===== config.mk =====
export PLATFORM = ihp-sg13g2
export DESIGN_NAME = input_debounce_flat
export DESIGN_NICKNAME = d
export VERILOG_FILES = /design/src/rtl/input_debounce_if.sv /design/src/rtl/input_debounce.sv /design/src/flat_wrapper.sv
export SDC_FILE = /design/constraint.sdc
export NUM_CORES = 1
export LEC_CHECK = 0
export ABC_CLOCK_PERIOD_IN_PS = 1000
export BUFFER_PORTS_ARGS = -buffer_cell sg13g2_buf_2
export CORE_MARGIN = 20
export CORE_UTILIZATION = 55
export CTS_BUF_LIST = sg13g2_buf_8
export DETAILED_ROUTE_END_ITERATION = 6
export PLACE_DENSITY = 0.79
export SLEW_MARGIN = 30
export SYNTH_ARGS = -nofsm -noshare
export SYNTH_HDL_FRONTEND = slang
export SYNTH_SLANG_ARGS = --single-unit

===== constraint.sdc =====
create_clock -name clk -period 1 [get_ports clk]
set_input_delay 0.2 -clock clk [delete_from_list [all_inputs] [get_ports clk]]
set_output_delay 0.2 -clock clk [all_outputs]
set_load 0.05 [all_outputs]

===== src/rtl/input_debounce_if.sv =====
// Pad-side bundle of the debouncer: raw pad levels in, clean levels and edge pulses out.
// Bit mapping on every vector: bit0 encoder A, bit1 encoder B, bit2 pushbutton.
interface input_debounce_if;
  logic [2:0] raw_in;
  logic [2:0] clean_out;
  logic [2:0] rise_pulse;
  logic [2:0] fall_pulse;

  modport master (
    output raw_in,
    input  clean_out,
    input  rise_pulse,
    input  fall_pulse
  );

  modport slave (
    input  raw_in,
    output clean_out,
    output rise_pulse,
    output fall_pulse
  );
endinterface


===== src/rtl/input_debounce.sv =====
// Three independent channels: two-flop synchronizer, then a stability counter that
// accepts a new level only after it has held for STABLE_CYCLES consecutive clocks.
module input_debounce #(
  parameter int         STABLE_CYCLES = 1000,
  parameter int         CNT_W         = 16,
  parameter logic [2:0] RST_LEVEL     = 3'b000
) (
  input  logic        clk,
  input  logic        rstn,
  input_debounce_if.slave dbif
);

  localparam logic [CNT_W-1:0] CNT_LAST = CNT_W'(STABLE_CYCLES - 1);
  localparam logic [CNT_W-1:0] CNT_ONE  = CNT_W'(1);

  logic [2:0]       sync1_q, sync1_d;
  logic [2:0]       sync2_q, sync2_d;
  logic [2:0]       clean_q, clean_d;
  logic [2:0]       rise_q,  rise_d;
  logic [2:0]       fall_q,  fall_d;
  logic [CNT_W-1:0] cnt_q [3];
  logic [CNT_W-1:0] cnt_d [3];

  always_comb begin
    sync1_d = dbif.raw_in;
    sync2_d = sync1_q;
    clean_d = clean_q;
    rise_d  = 3'b000;
    fall_d  = 3'b000;
    for (int ch = 0; ch < 3; ch++) begin
      cnt_d[ch] = '0;
      if (sync2_q[ch] != clean_q[ch]) begin
        // Terminal count: accept the new level and emit its edge pulse on the same edge.
        if (cnt_q[ch] == CNT_LAST) begin
          clean_d[ch] = sync2_q[ch];
          rise_d[ch]  = sync2_q[ch];
          fall_d[ch]  = ~sync2_q[ch];
        end else begin
          cnt_d[ch] = cnt_q[ch] + CNT_ONE;
        end
      end
    end
  end

  always_ff @(posedge clk) begin
    if (!rstn) begin
      sync1_q <= RST_LEVEL;
      sync2_q <= RST_LEVEL;
      clean_q <= RST_LEVEL;
      rise_q  <= 3'b000;
      fall_q  <= 3'b000;
      for (int ch = 0; ch < 3; ch++) begin
        cnt_q[ch] <= '0;
      end
    end else begin
      sync1_q <= sync1_d;
      sync2_q <= sync2_d;
      clean_q <= clean_d;
      rise_q  <= rise_d;
      fall_q  <= fall_d;
      for (int ch = 0; ch < 3; ch++) begin
        cnt_q[ch] <= cnt_d[ch];
      end
    end
  end

  assign dbif.clean_out  = clean_q;
  assign dbif.rise_pulse = rise_q;
  assign dbif.fall_pulse = fall_q;

  for (genvar g = 0; g < 3; g++) begin : g_chk
    a_cnt_bound: assert property (@(posedge clk) cnt_q[g] <= CNT_LAST);
    a_one_edge:  assert property (@(posedge clk) !(rise_q[g] && fall_q[g]));
  end

endmodule

===== src/flat_wrapper.sv =====
// flat-port wrapper written by rule: the top's interface ports become plain ports
module input_debounce_flat 
#(
  parameter int         STABLE_CYCLES = 1000,
  parameter int         CNT_W         = 16,
  parameter logic [2:0] RST_LEVEL     = 3'b000
)
  (clk, rstn, dbif_raw_in, dbif_clean_out, dbif_rise_pulse, dbif_fall_pulse);
  input_debounce_if dbif_i ();
  input  logic clk;
  input  logic rstn;
  input wire logic [$bits(dbif_i.raw_in)-1:0] dbif_raw_in;
  output wire logic [$bits(dbif_i.clean_out)-1:0] dbif_clean_out;
  output wire logic [$bits(dbif_i.rise_pulse)-1:0] dbif_rise_pulse;
  output wire logic [$bits(dbif_i.fall_pulse)-1:0] dbif_fall_pulse;
  assign dbif_i.raw_in = dbif_raw_in;
  assign dbif_clean_out = dbif_i.clean_out;
  assign dbif_rise_pulse = dbif_i.rise_pulse;
  assign dbif_fall_pulse = dbif_i.fall_pulse;
  input_debounce #(.STABLE_CYCLES(STABLE_CYCLES), .CNT_W(CNT_W), .RST_LEVEL(RST_LEVEL)) u_core (.clk(clk), .rstn(rstn), .dbif(dbif_i));
endmodule

==> results of run 1 <==
[metrics by stage]
| step | hold WS (ns) | total power [uW] | utilization [%] | setup TNS, ns | instances |
|---|---|---|---|---|---|
| after floorplan | 0.249 | 3510 | - | -1.18 | 355 |
| after global placement | 0.252 | 3530 | 67.9 | -0.0481 | 414 |
| after detailed placement | 0.266 | 3530 | 67.9 | -0.408 | 414 |
| after CTS | 0.113 | 5550 | 74.5 | -0.248 | 453 |
| after global routing | 0.115 | 5700 | 79.0 | -4.10 | 460 |
| final | 0.127 | 5540 | 79.0 | -1.41 | 460 |
[logic make-up after synthesis]
logic type | share of synthesized area (%)
DFF | 57.3
buffers and inverters | 2.80
other | 0.135
and+or+nand+nor | 24.7
AOI/OAI and AO/OA | 3.67
xor gates and xnor gates | 11.3
[layout make-up]
cell class | count | area [um^2]
flip-flops and latches | 63 | 3130
multi-input cells | 209 | 2430
fillers | 364 | 1950
repair buffers | 84 | 800
tie cells | 63 | 457
clock buffers | 17 | 401
clock inverters | 14 | 76.2
inverters | 10 | 54.4
[synthesized netlist by cell type (2+ instances only)]
library cell	count	area, um^2
dfrbpq_1	63	3090
nor2_1	46	334
xnor2_1	21	305
xor2_1	21	305
nand2_1	16	116
nand3_1	16	145
nor4_1	14	152
and2_1	13	118
nand4_1	12	131
inv_1	10	54.4
o21ai_1	10	90.7
a21oi_1	9	81.6
nor3_1	8	72.6
or3_1	7	88.9
and3_1	5	63.5
buf_1	5	36.3
buf_2	4	36.3
a21o_1	2	25.4
and4_1	2	29.0
or2_1	2	18.1
or4_1	2	29.0
[routing by layer]
layer / global-route usage (%) / wire (um)
Metal4: 0 / 366
Metal2: 17.8 / 5590
Metal5: 0 / 0
Metal3: 8.71 / 3340
[flip-flops by register name, indices dropped and copies added (netlist names)]
register                flops
u_core.cnt_q               48
u_core.dbif.clean_out       3
u_core.dbif.fall_pulse      3
u_core.dbif.rise_pulse      3
u_core.sync1_q              3
u_core.sync2_q              3
[power by group through the flow]
stage | clock network (uW) | registers, uW | logic [uW]
global placement | 0 | 3460 | 62.6
floorplan | 0 | 3460 | 47.5
finish | 2020 | 3440 | 82.5
detailed placement | 0 | 3460 | 63.6
CTS | 2050 | 3430 | 66.2
global route | 2170 | 3440 | 94.2
[layout by cell type, fill, tap and decap left out, drive strengths merged, types with 5 or more instances in the layout]
cell type,n
buf,101
tiehi,63
dfrbpq,63
nor2,46
inv,24
xor2,21
xnor2,21
nand3,16
nand2,16
nor4,14
and2,13
nand4,12
o21ai,10
a21oi,9
nor3,8
or3,7
and3,5
[timing repair]
item	in CTS	in global routing
gates resized for setup	14	82
pin swaps	12	31
setup buffers	8	8
endpoints found under the setup margin	35	46
[worst paths after layout]
kind                                           from  slack (ns)             endpoint
worst max-delay path            u_core.cnt_q[0][17]       -0.08  u_core.cnt_q[0][29]
worst min-delay path                 dbif_raw_in[2]        0.13    u_core.sync1_q[2]
worst max register to register  u_core.cnt_q[0][17]       -0.08  u_core.cnt_q[0][29]
worst min register to register    u_core.sync1_q[2]        0.27    u_core.sync2_q[2]
[worst max-delay path, stage by stage, from the launching register on]
cell,delay [ns]
dfrbpq_2,0.21
and3_2,0.17
nand4_1,0.18
o21ai_1,0.19
buf_4,0.17
nor2_2,0.04
==> reports/qor.yml, run 1 <==
p_switching_uw: 813
cts_tree: "done"
leakage_uw: 0.171
grt_pass1_vias: 2414
power_density_nw_per_um2: 755
syn_to_final_growth_pct: 36.5
yosys_warnings: 2
setup.worst_path.end_class: "flop"
startpoint_type: "flop"
fin_ws_ns: -0.0782
pre_cts_slack_ns: -0.0407
first_pass_iters: 4
syn_inst: 293
start_util_pct: 57.9
clock_latency_ns: 0.23
worstPathArrival_ns: 1.18
diodes: 0
die_area_um2: 19300
grt_max_degree: 17
clkPwrFrac_pct: 36.5
violations: "max-fanout violations, negative setup slack"
ys_seq_elements: 63
num_vias: 2449
grt_overflow: 0
sw_frac_of_total_pct: 14.7
viasPerCell: 5.32
max_freq_ghz: 0.928
clock_sinks: 63
io_buffers: 13
dpl.hpwl_um: 5930
critical_path_class: "reg2reg"
rows: 25
skew_ns: 0.00557
htree_levels: 4
antenna_found_initial: 0
cts_root_buf: "buf_8"
synth_cell_types: 26
synth-seq-area-share_pct: 57.3
p_int_uw: 4730
wl_per_cell_um: 20.2
cp_max_fo: 6
drtAntennaViolNets: 0
core_um2: 9300
cap_violations: 0
taps: 0
ioPinCount: 14
die_h_um: 139
ff2ff_path_depth: 5
whs_path_depth: 2
postCtsHoldBufs: 0
final_area_um2: 7350
drv_fanout: 1
synthesis.area_um2: 5380
p_seq_share_pct: 62.0
grt_pass1_wl_um: 13800
wirelength_um: 9300
post-route-period-util_pct: 108
clk_pin_slew_worst_paths_ns: 0.03
place.gp.congestion: 0.470
hold_viol: 0
worstMarginPinSlew_ns: 0.184
numCtsBuffers: 17
status: "finished with violations"
grt_usage_pct: 6.35
fp.dieW_um: 139
vdd_drop_max_uv: 6260
ys.flop_type: "dfrbpq_1"
final_nets: 453
cts.path.max_buffers: 2
slew_violations: 0
placed_cell_area_um2: 6320
min_path_type: "in2reg"
drc_errors: 0
avgSynthCellArea_um2: 18.4
drt-initial-drc-count: 230
pwr-share-comb_pct: 1.5
slew_headroom_pct: 92.6
fin_crit_ns: 1.08
required_ns: 1.11
drive_above_1_share_pct: 30.0
setup_violations: 41
grt_setup_unrepaired: "yes"
Power figures use the tool's default switching activity.
==> inputs of run 2 (changes only) <==
--- a/config.mk
+++ b/config.mk
@@ -12,6 +12,8 @@
 export CTS_BUF_LIST = sg13g2_buf_8
 export DETAILED_ROUTE_END_ITERATION = 6
 export PLACE_DENSITY = 0.79
+export REMOVE_ABC_BUFFERS = 1
+export SETUP_SLACK_MARGIN = 0.1
 export SLEW_MARGIN = 30
 export SYNTH_ARGS = -nofsm -noshare
 export SYNTH_HDL_FRONTEND = slang
==> reports/qor.yml, run 2 (synthesized netlist as in run 1, its figures left out) <==
dpl.hpwl_um: 6220  # was 5930 um
fill_cells: 355  # was 364
grt_pass1_vias: 2420  # was 2414
mostFrequentLayoutCell: "tiehi"  # unchanged
vdd_drop_max_uv: 9660  # was 6260 uV
start_util_pct: 57.9  # unchanged
taps: 0  # unchanged
grt_overflow: 0  # unchanged
htree_levels: 4  # unchanged
grt_max_degree: 17  # unchanged
setup.worst_path.end_class: "flop"  # unchanged
required_ns: 1.10  # was 1.11 ns
die_area_um2: 19300  # unchanged
cp.buffers_inverters: 3  # was 1
grt_setup_unrepaired: "yes"  # unchanged
wl_metal4_um: 472  # was 366 um
antenna_found_initial: 0  # unchanged
core_um2: 9300  # unchanged
viasPerCell: 5.46  # was 5.32
grt_usage_pct: 6.66  # was 6.35%
drc_errors: 0  # unchanged
min_path_type: "in2reg"  # unchanged
clk_pin_slew_worst_paths_ns: 0.03  # about the same
io_buffers: 13  # unchanged
worstMarginPinSlew_ns: 0.209  # was 0.184 ns
fp.dieW_um: 139  # unchanged
cp_max_fo: 7  # was 6
skew_ns: 0.00241  # was 0.00557 ns
drv_fanout: 1  # unchanged
cp.depth: 7  # was 5
drt-initial-drc-count: 183  # was 230
ff2ff_path_depth: 7  # was 5
cts_root_buf: "buf_8"  # unchanged
max_freq_ghz: 0.926  # was 0.928 GHz
critical_path.top_delay_family: "simple AND/OR/NAND/NOR gates"  # unchanged
slew_headroom_pct: 91.7  # was 92.6%
post-route-period-util_pct: 108  # about the same
startpoint_type: "flop"  # unchanged
drtAntennaViolNets: 0  # unchanged
critical_path_class: "reg2reg"  # unchanged
cts_tree: "done"  # unchanged
whs_path_depth: 2  # unchanged
cap_violations: 0  # unchanged
diodes: 0  # unchanged
clock_sinks: 63  # unchanged
hold_viol: 0  # unchanged
numCtsBuffers: 17  # unchanged
first_pass_iters: 4  # unchanged
power_uw: 5430  # was 5540 uW
cp_cell_sequence: "buf_1 > nand3_1 > buf_4 > buf_2 > nor4_1 > xnor2_1 > nor2_2"  # was and3_2 > nand4_1 > o21ai_1 > buf_4 > nor2_2
slowest_delay_ns: 0.19  # was 0.21 ns
cts.path.max_buffers: 2  # unchanged
wirelength_um: 9380  # was 9300 um
slew_violations: 0  # unchanged
routed-wl-metal3_um: 3410  # was 3340 um
drive_above_1_share_pct: 30.3  # was 30.0%
worstPathArrival_ns: 1.18  # about the same
ioPinCount: 14  # unchanged
drt-metal2-wl_um: 5510  # was 5590 um
dp_cells: 418  # was 414
rows: 25  # unchanged
largest_register_ffs: 48  # unchanged
fin_ws_ns: -0.0794  # was -0.0782 ns
leakage_uw: 0.176  # was 0.171 uW
wl_per_cell_um: 20.6  # was 20.2 um
syn_to_final_growth_pct: 35.2  # was 36.5%
status: "finished with violations"  # unchanged
final_cell_mix: "tiehi, buf_1, dfrbpq_1"  # unchanged
num_vias: 2484  # was 2449
final_cells: 455  # was 460
final_nets: 461  # was 453
setup_violations: 28  # was 41
largest_register: "u_core.cnt_q"  # unchanged
grt_pass1_wl_um: 14400  # was 13800 um
clock_latency_ns: 0.22  # was 0.23 ns
die_h_um: 139  # unchanged
violations: "max-fanout violations, negative setup slack"  # unchanged
power_density_nw_per_um2: 746  # was 755 nW/um^2
fin_crit_ns: 1.08  # about the same
crit_path_top_delay_cell: "dfrbpq_2"  # unchanged
place.gp.congestion: 0.459  # was 0.470
==> run 2: cell types whose count changed in the layout (fill, tap and decap cells not counted), moves of 2 or more <==
cell / before / now
buf_1: 39 / 50
buf_4: 4 / 6
buf_8: 23 / 19
inv_1: 24 / 11
nor2_1: 22 / 15
nor2_2: 24 / 31
nor4_1: 3 / 5
nor4_2: 11 / 9
==> run 2: timing repair <==
item | in CTS | in global routing
hold buffers | 0 | 0
gates resized for setup | 78 | 25
pin swaps | 56 | 17
setup buffers | 12 | 7
gates cloned | 0 | 0
setup endpoints to repair | 47 | 48
==> run 2: per-layer routing <==
layer | part of all wire [%] | track usage [%] | vias up
Metal1 | - | - | 1312
Metal4 | 5.0 | 0 | 0
Metal2 | 59 | 18.6 | 1089
Metal5 | 0 | 0 | -
Metal3 | 36 | 9.23 | 83
==> run 2: worst paths after layout <==
path                                          from            endpoint  slack [ns]
worst min-delay path                dbif_raw_in[2]   u_core.sync1_q[2]        0.14
worst min register to register   u_core.sync1_q[2]   u_core.sync2_q[2]        0.26
worst max-delay path            u_core.cnt_q[0][4]  u_core.cnt_q[0][9]       -0.08
worst max register to register  u_core.cnt_q[0][4]  u_core.cnt_q[0][9]       -0.08
==> run 2: final cells by class <==
type,count,area [um^2],share of cell area (%)
clock buffer,17,401,5.51
clock inverter,1,5.44,0.0748
inverter,10,54.4,0.748
multi-input combinational,209,2420,33.3
sequential,63,3130,43.0
tie,63,457,6.29
timing repair buffer,92,806,11.1
==> run 2: power breakdown <==
group          internal [uW]  switching, uW  total (uW)
combinational           19.6           61.8        81.5
sequential              3430           5.40        3440
clock                   1230            673        1910
==> run 2: worst register-to-register path: stages (launching register included) <==
cell,delay (ns)
dfrbpq_2,0.19
buf_1,0.07
nand3_1,0.09
buf_4,0.10
buf_2,0.11
nor4_1,0.18
xnor2_1,0.16
nor2_2,0.06
==> run 2: through the flow <==
stage / instance area [um^2] / setup slack (ns) / hold WS (ns) / TNS [ns] / utilization [%]
6_report: 7270 / -0.0794 / 0.139 / -1.04 / 78.2
5_1_grt: 7270 / -0.135 / 0.121 / -3.97 / 78.2
4_1_cts: 7110 / -0.0497 / 0.125 / -0.396 / 76.4
3_5_place_dp: 6300 / -0.142 / 0.260 / -1.13 / 67.8
3_3_place_gp: 6300 / -0.0423 / 0.260 / -0.405 / 67.8
2_1_floorplan: 5740 / -0.270 / 0.249 / -7.68 / -
==> inputs of run 3 (changes only) <==
--- a/config.mk
+++ b/config.mk
@@ -5,9 +5,10 @@
 export SDC_FILE = /design/constraint.sdc
 export NUM_CORES = 1
 export LEC_CHECK = 0
+export ABC_AREA = 1
 export ABC_CLOCK_PERIOD_IN_PS = 1000
 export BUFFER_PORTS_ARGS = -buffer_cell sg13g2_buf_2
-export CORE_MARGIN = 20
+export CORE_MARGIN = 35
 export CORE_UTILIZATION = 55
 export CTS_BUF_LIST = sg13g2_buf_8
 export DETAILED_ROUTE_END_ITERATION = 6
==> reports/qor.yml, run 3 <==
clkPwrFrac_pct: 35.5  # was 35.2%
numCtsBuffers: 17  # unchanged
final_nets: 539  # was 461
yosys-top-cells-area: "dfrbpq_1, nor2_1, nor3_1"  # was dfrbpq_1, nor2_1, xnor2_1
fp.dieW_um: 166  # was 139 um
die_h_um: 166  # was 139 um
startpoint_type: "flop"  # unchanged
largest_register: "u_core.cnt_q"  # unchanged
crit_path_top_delay_cell: "dfrbpq_1"  # was dfrbpq_2
yosys_warnings: 2  # unchanged
final_area_um2: 7630  # was 7270 um^2
power_uw: 5470  # was 5430 uW
p_int_uw: 4690  # about the same
dp_cells: 457  # was 418
drt-initial-drc-count: 223  # was 183
io_buffers: 13  # unchanged
whs_path_depth: 3  # was 2
clock_sinks: 63  # unchanged
grt_pass1_wl_um: 16700  # was 14400 um
worstPathArrival_ns: 1.43  # was 1.18 ns
diodes: 0  # unchanged
grt_setup_unrepaired: "yes"  # unchanged
rows: 24  # was 25
max_freq_ghz: 0.753  # was 0.926 GHz
drtAntennaViolNets: 0  # unchanged
cts_root_buf: "buf_8"  # unchanged
first_pass_iters: 4  # unchanged
setup_violations: 49  # was 28
violations: "max-fanout violations, negative setup slack"  # unchanged
vdd_drop_max_uv: 6310  # was 9660 uV
place.gp.congestion: 0.493  # was 0.459
power_density_nw_per_um2: 718  # was 746 nW/um^2
critical_path_class: "reg2reg"  # unchanged
largest_register_ffs: 48  # unchanged
viasPerCell: 5.77  # was 5.46
yosysMostFrequentCell: "dfrbpq_1"  # unchanged
drc_errors: 0  # unchanged
die_area_um2: 27400  # was 19300 um^2
synth_cell_types: 19  # was 26
cp_max_fo: 3  # was 7
setup.worst_path.end_class: "flop"  # unchanged
grt_pass1_vias: 2723  # was 2420
core_um2: 8670  # was 9300 um^2
fin_tns_setup_ns: -10.68  # was -1.04 ns
cp_cell_sequence: "nand3_1 > nor3_2 > nand4_1 > buf_2 > buf_1 > buf_1 > nor4_2 > o21ai_1 > nor2b_1"  # was buf_1 > nand3_1 > buf_4 > buf_2 > nor4_1 > xnor2_1 > nor2_2
cts.path.max_buffers: 2  # unchanged
wl_per_cell_um: 23.7  # was 20.6 um
fill_cells: 240  # was 355
post-route-period-util_pct: 133  # was 108%
p_switching_uw: 783  # was 740 uW
min_path_type: "in2reg"  # unchanged
sw_frac_of_total_pct: 14.3  # was 13.6%
clk_pin_slew_worst_paths_ns: 0.03  # about the same
placed_cell_area_um2: 6170  # was 6300 um^2
grt_max_degree: 17  # unchanged
syn_to_final_growth_pct: 51.6  # was 35.2%
grt_usage_pct: 5.21  # was 6.66%
worst_path_most_repeated_cell: "buf_1"
dpl.hpwl_um: 5700  # was 6220 um
num_vias: 3077  # was 2484
final_cells: 533  # was 455
pwr-share-comb_pct: 1.8  # was 1.5%
worstMarginPinSlew_ns: 0.244  # was 0.209 ns
syn_inst: 304  # was 293
ys.flop_type: "dfrbpq_1"  # unchanged
hold_viol: 0  # unchanged
synth_area_leader_cell: "dfrbpq_1"  # unchanged
wirelength_um: 12600  # was 9380 um
slowest_delay_ns: 0.19  # about the same
yosysTopAreaCellShare_pct: 61.3  # was 57.3%
clock_latency_ns: 0.22  # about the same
slew_violations: 0  # unchanged
grt_overflow: 0  # unchanged
synth-seq-area-share_pct: 61.3  # was 57.3%
leakage_uw: 0.129  # was 0.176 uW
avgSynthCellArea_um2: 16.6  # was 18.4 um^2
status: "finished with violations"  # unchanged
fin_hold_ws_ns: 0.131  # was 0.139 ns
skew_ns: 0.00462  # was 0.00241 ns
mostFrequentLayoutCell: "buf_1"  # was tiehi
taps: 0  # unchanged
fin_ws_ns: -0.328  # was -0.0794 ns
synth_common_cells: "dfrbpq_1, nor2_1, inv_1, nor3_1, nand2_1"  # was dfrbpq_1, nor2_1, xnor2_1, xor2_1
p_seq_share_pct: 62.7  # was 63.3%
cts_tree: "done"  # unchanged
drive_above_1_share_pct: 30.6  # was 30.3%
synthesis.area_um2: 5030  # was 5380 um^2
antenna_found_initial: 0  # unchanged
htree_levels: 4  # unchanged
ys_seq_elements: 63  # unchanged
ff2ff_path_depth: 9  # was 7
fin_crit_ns: 1.33  # was 1.08 ns
final_cell_mix: "buf_1, tiehi, dfrbpq_1"  # was tiehi, buf_1, dfrbpq_1
required_ns: 1.10  # about the same
slew_headroom_pct: 90.3  # was 91.7%
ioPinCount: 14  # unchanged
drv_fanout: 1  # unchanged
cap_violations: 0  # unchanged
start_util_pct: 58.1  # was 57.9%
-- run 3: changes by cell type after synthesis, moves of 5 or more --
| cell | change |
|---|---|
| nor2_1 | +6 |
| and2_1 | -8 |
| nor2b_2 | +5 |
| nor2b_1 | +8 |
| nand3_1 | -6 |
| inv_1 | +34 |
| nand4_1 | -6 |
| nor3_1 | +32 |
| or3_1 | -7 |
| and3_1 | -5 |
| xor2_1 | -21 |
| nand2_1 | +19 |
| xnor2_1 | -21 |
| nor4_1 | -10 |
-- run 3: repair_timing --
item / CTS / global route
setup buffers: 44 / 14
endpoints found under the setup margin: 57 / 57
hold buffers: 0 / 0
pin swaps: 19 / 25
gates resized for setup: 88 / 39
-- run 3: critical path, delay by kind of cell, from the launching register on --
| family | cells | cell delay [ns] |
|---|---|---|
| simple gates | 5 | 0.64 |
| buf+inv | 3 | 0.28 |
| flops | 1 | 0.19 |
| compound gates | 1 | 0.11 |
-- run 3: cell type report --
type / instances / area, um^2 / area share (%)
clock inverter: 1 / 5.44 / 0.0713
tie: 63 / 457 / 5.99
multi-input combinational: 192 / 2100 / 27.5
timing repair buffer: 153 / 1300 / 17.1
sequential: 63 / 3090 / 40.5
clock buffer: 17 / 401 / 5.26
inverter: 44 / 269 / 3.52
-- run 3: path summary, 6_finish.rpt --
path	endpoint	slack, ns	start
worst max-delay path	u_core.cnt_q[0][14]	-0.33	u_core.cnt_q[0][0]
worst min-delay path	u_core.sync1_q[2]	0.13	dbif_raw_in[2]
worst max register to register	u_core.cnt_q[0][14]	-0.33	u_core.cnt_q[0][0]
worst min register to register	u_core.sync2_q[0]	0.26	u_core.sync1_q[0]
-- run 3: cells by family (layout without fill, tap and decap cells) --
kind of cell    after synthesis  in the layout  share of synthesized area, %
simple gates                171            171                          29.0
flops                        63             63                          61.3
buf+inv                      48            215                          5.66
compound gates               21             21                          3.86
other cells                   1             63                         0.144
-- run 3: per-layer routing --
layer	wire length [um]	GRT usage (%)
Metal3	4570	7.27
Metal2	6580	14.0
Metal5	35	0
Metal4	1460	0.283
-- run 3: per-stage QoR --
step | utilization [%] | worst slack [ns]
3_5_place_dp | 71.2 | -0.172
4_1_cts | 84.9 | -0.140
5_1_grt | 88.0 | -0.397
3_3_place_gp | 71.2 | -0.138
6_report | 88.0 | -0.328
2_1_floorplan | - | -0.145
-- run 3: power by group through the flow --
stage          clock, uW  sequential [uW]  combinational [uW]
6_report            1940             3430                98.1
2_1_floorplan          0             3460                39.3
5_1_grt             2070             3430                 107
3_3_place_gp           0             3460                63.4
4_1_cts             1930             3430                79.3
3_5_place_dp           0             3460                64.5
